===== src/rtl/func_sweep_checker_pkg.sv =====
// Shared types and constants for the func_sweep_checker block.
//   state_t  : sweep controller states
//   VEC_W    : width of the function input vector
//   NUM_VEC  : number of input vectors in one sweep
//   CNT_W    : width of the mismatch counter (holds 0..NUM_VEC)
//   TMR_W    : width of the settle counter (SETTLE legal range 1..15)
//   F_TRUTH  : golden truth table of F = A(CD + B) + BC', bit i = F({A,B,C,D} = i)
package func_sweep_checker_pkg;

  localparam int unsigned VEC_W   = 4;
  localparam int unsigned NUM_VEC = 16;
  localparam int unsigned CNT_W   = 5;
  localparam int unsigned TMR_W   = 4;

  localparam logic [NUM_VEC-1:0] F_TRUTH = 16'hF830;

  typedef enum logic [1:0] {
    IDLE  = 2'd0,
    DRIVE = 2'd1,
    DONE  = 2'd2
  } state_t;

endpackage


===== src/rtl/func_sweep_checker_settle_timer.sv =====
// settle_timer: counts 0..SETTLE-1 while enabled and flags the last cycle.
//   clk, rst_n : clock, asynchronous active-low reset
//   load       : restart the count at 0 (has priority over en)
//   en         : advance the count this cycle
//   expire     : high in the enabled cycle where count = SETTLE-1; this is
//                a combinational decode so the owner can act on that very edge
module settle_timer
  import func_sweep_checker_pkg::*;
#(
  parameter int unsigned SETTLE = 2
) (
  input  logic clk,
  input  logic rst_n,
  input  logic load,
  input  logic en,
  output logic expire
);

  localparam logic [TMR_W-1:0] LAST = TMR_W'(SETTLE - 1);

  logic [TMR_W-1:0] count;

  assign expire = en & (count == LAST);

  // Wrap to 0 on expiry so back-to-back vectors each get SETTLE cycles.
  always_ff @(posedge clk or negedge rst_n) begin
    if (!rst_n) begin
      count <= '0;
    end else if (load) begin
      count <= '0;
    end else if (en) begin
      count <= expire ? '0 : count + TMR_W'(1);
    end
  end

endmodule


===== config.mk =====
export PLATFORM = ihp-sg13g2
export DESIGN_NAME = settle_timer
export DESIGN_NICKNAME = d
export VERILOG_FILES = /design/src/rtl/func_sweep_checker_pkg.sv /design/src/rtl/func_sweep_checker_settle_timer.sv
export SDC_FILE = /design/constraint.sdc
export NUM_CORES = 1
export LEC_CHECK = 0
export BUFFER_PORTS_ARGS = -buffer_cell sg13g2_buf_2
export CAP_MARGIN = 20
export CORE_AREA = 25 25 88 91
export CTS_BUF_LIST = sg13g2_buf_4 sg13g2_buf_8
export CTS_CLUSTER_SIZE = 5
export DETAILED_ROUTE_END_ITERATION = 12
export DIE_AREA = 0 0 113 116
export PLACE_DENSITY_LB_ADDON = 0.2
export RECOVER_POWER = 100
export SLEW_MARGIN = 20
export SYNTH_ARGS = -nofsm -noshare
export SYNTH_HDL_FRONTEND = slang
export SYNTH_SLANG_ARGS = --single-unit

===== constraint.sdc =====
create_clock -name clk -period 0.9 [get_ports clk]
set_input_delay 0.045 -clock clk [delete_from_list [all_inputs] [get_ports clk]]
set_output_delay 0.045 -clock clk [all_outputs]
set_load 0.03 [all_outputs]

==> impl_metrics.csv <==
group,metric,value,unit
status,status,"completed",
synthesis,yosysSeqAreaShare,58.4,%
synthesis,synth_comb_area_leader,"simple AND/OR/NAND/NOR gates",
sta,min_period,774,ps
sta,hold_viol,0,
critical_path,arrival,730,ps
floorplan,die_area,13100,um^2
global_route,overflow,0,
hold_path,hold_class,"primary input to register",
sta,setup_viol,0,
final_layout,fin_util,10.6,%
cts,cts_setup_buffers,0,
power,vdd_ir_drop_max,0.00334,V
final_layout,n_antenna_cell,0,
floorplan,die_h,116,um
sta,slew_viol_final,0,
drt,drt_iter0_markers,10,
final_layout,area_delta_synth_final,26.5,%
placement,place_hpwl,518,um
final_layout,nFillCells,307,
critical_path,critical-path-max-stage-delay,210,ps
sta,tns,0,ps
final_layout,final_cell_mix,"nor2_1, dfrbpq_1, buf_4, buf_2",
hold_path,min_delay_path_depth,2,
global_route,grt_start_max_net_pins,6,
critical_path,cp_max_fo,4,
drt,metal2_length,237,um
critical_path,r2r_end,"count[3]",
placement,place.gp.congestion,0.469,
final_layout,largest_register_ffs,4,
synthesis,synth-compound-area-share,2.70,%
synthesis,netlist_area,336,um^2
critical_path,worstSetupEndpointType,"primary output",
drt,wl_per_cell,25.5,um
critical_path,rr_worst_depth,3,
sta,fin_skew,0.641,ps
cts,cts.sinks,4,
drt,wirelength,638,um
sta,tightestPinTransition,133,ps
synthesis,synth_simple_gate_area_share,25.9,%
synthesis,synth_top_area_share,58.4,%
synthesis,yosys.area_share.xor_xnor,13.0,%
hold_path,hold-path-endpoint,"count[1]",
floorplan,core,4010,um^2
critical_path,ff2ff_setup_slack,200,ps
drt,vias,152,
hold_path,holdCritStartpoint,"load",
final_layout,multiInputGateArea,151,um^2
floorplan,taps,0,
global_route,grt_usage,0.900,%
flow_run,maxCapViolCount,0,
synthesis,synth_mux_area_share,0,%
synthesis,netlist-cell-type-count,10,
cts,cts_made_buffers,3,
sta,drv_fanout,0,
critical_path,startpoint_type,"register",
critical_path,crit_family,"simple AND/OR/NAND/NOR gates",
drt,vias_per_cell,6.08,
power,leakage,0.224,uW
global_route,grt_pass1_wl,1.10,mm
critical_path,r2r-start,"count[1]",
final_layout,final_cell_area,425,um^2
final_layout,nNetsFinal,31,
drt,ant_nets,0,
sta,whs,33.3,ps
cts,path_clk_slew,30,ps
cts,clock_latency,150,ps
synthesis,synth_area_leaders,"dfrbpq_1, nor2_1, xor2_1",
sta,fmax,1290,MHz
sta,slew-limit-headroom,94.7,%
power,power_density,1030,nW/um^2
cts,htreeDepth,1,
floorplan,io_pins,5,
synthesis,ys_ff_latch,4,
floorplan,initial_core_util,8.37,%
synthesis,synth_cells,18,
synthesis,yosysWarnings,1,
final_layout,ff_latch_area,196,um^2
final_layout,top_register,"count",
final_layout,reg_top3,"count x4",
synthesis,syn_nets,22,
global_route,antenna_found_initial,0,
synthesis,synth.avg_cell_area,18.6,um^2
drt,dr.pass1.iters,2,
critical_path,crit_chain,"nand2_1 > nor4_2 > buf_2",
critical_path,worstPathRequired,850,ps
cts,clock-root-buffer,"buf_4",
drt,metal3_length,401,um
critical_path,criticalPathCategory,"register to primary output",
cts,cts_tree,"built",
final_layout,layout-drive-gt1-share,28.0,%
critical_path,crit_buf_inv,1,
placement,port-buffer-count,4,
drt,drc,0,
global_route,grt_pass1_vias,180,
cts,cts_buffer_depth,2,
synthesis,yosys.area.top_type,"dfrbpq_1",
sta,rsz0062_at_grt,"no",
drt,metal4_length,0,um
sta,min_period_over_period,86.0,%
floorplan,die_w,113,um
placement,place_area,372,um^2
floorplan,fp-row-count,17,
critical_path,critPathSlowestCell,"dfrbpq_1",
per-layer routing:
layer / track usage (%) / share of wire [%] / vias to the layer above
Metal1: - / - / 80
Metal2: 1.62 / 37 / 72
Metal3: 1.93 / 63 / 0
Metal4: 0 / 0 / 0
Metal5: 0 / 0 / -
cell families after synthesis:
family | after synthesis
and+or+nand+nor | 10
xor gates and xnor gates | 3
AOI/OAI and AO/OA | 1
DFF | 4
final cells by class:
| class | instances | area share [%] |
|---|---|---|
| Clock buffer | 3 | 10.3 |
| Sequential cell | 4 | 46.2 |
| Multi-Input combinational cell | 14 | 35.5 |
| Timing Repair Buffer | 4 | 8.12 |
where the power goes:
group	internal (uW)	switching, uW	total (uW)
combinational	7.99	11.9	19.9
clock	121	48.2	169
sequential	246	2.63	249
worst max-delay path by stage:
| stage | from | endpoint | cells after the start |
|---|---|---|---|
| detailed placement | count[0] | expire | 3 |
| floorplan | count[0] | expire | 2 |
| finish | count[0] | expire | 3 |
| global route | count[0] | expire | 3 |
| global placement | count[1] | count[3] | 3 |
| CTS | count[0] | expire | 3 |
stage by stage:
stage,worst slack (ps),cells,power [uW]
after floorplan,153,18,259
after global placement,204,22,271
after detailed placement,217,22,271
after CTS,44.8,25,444
after global routing,41.7,25,461
final,126,25,438
repair_timing:
item	CTS	global route
resized for setup	0	1
setup endpoints to repair	0	1
hold buffers	0	0
cell usage after synthesis, drive strengths merged:
cell type  count
dfrbpq         4
nand4          1
a21oi          1
nand3          1
xor2           2
or3            1
xnor2          1
nand2          2
nor2           4
nor4           1
(Power assumes the default switching activity.)
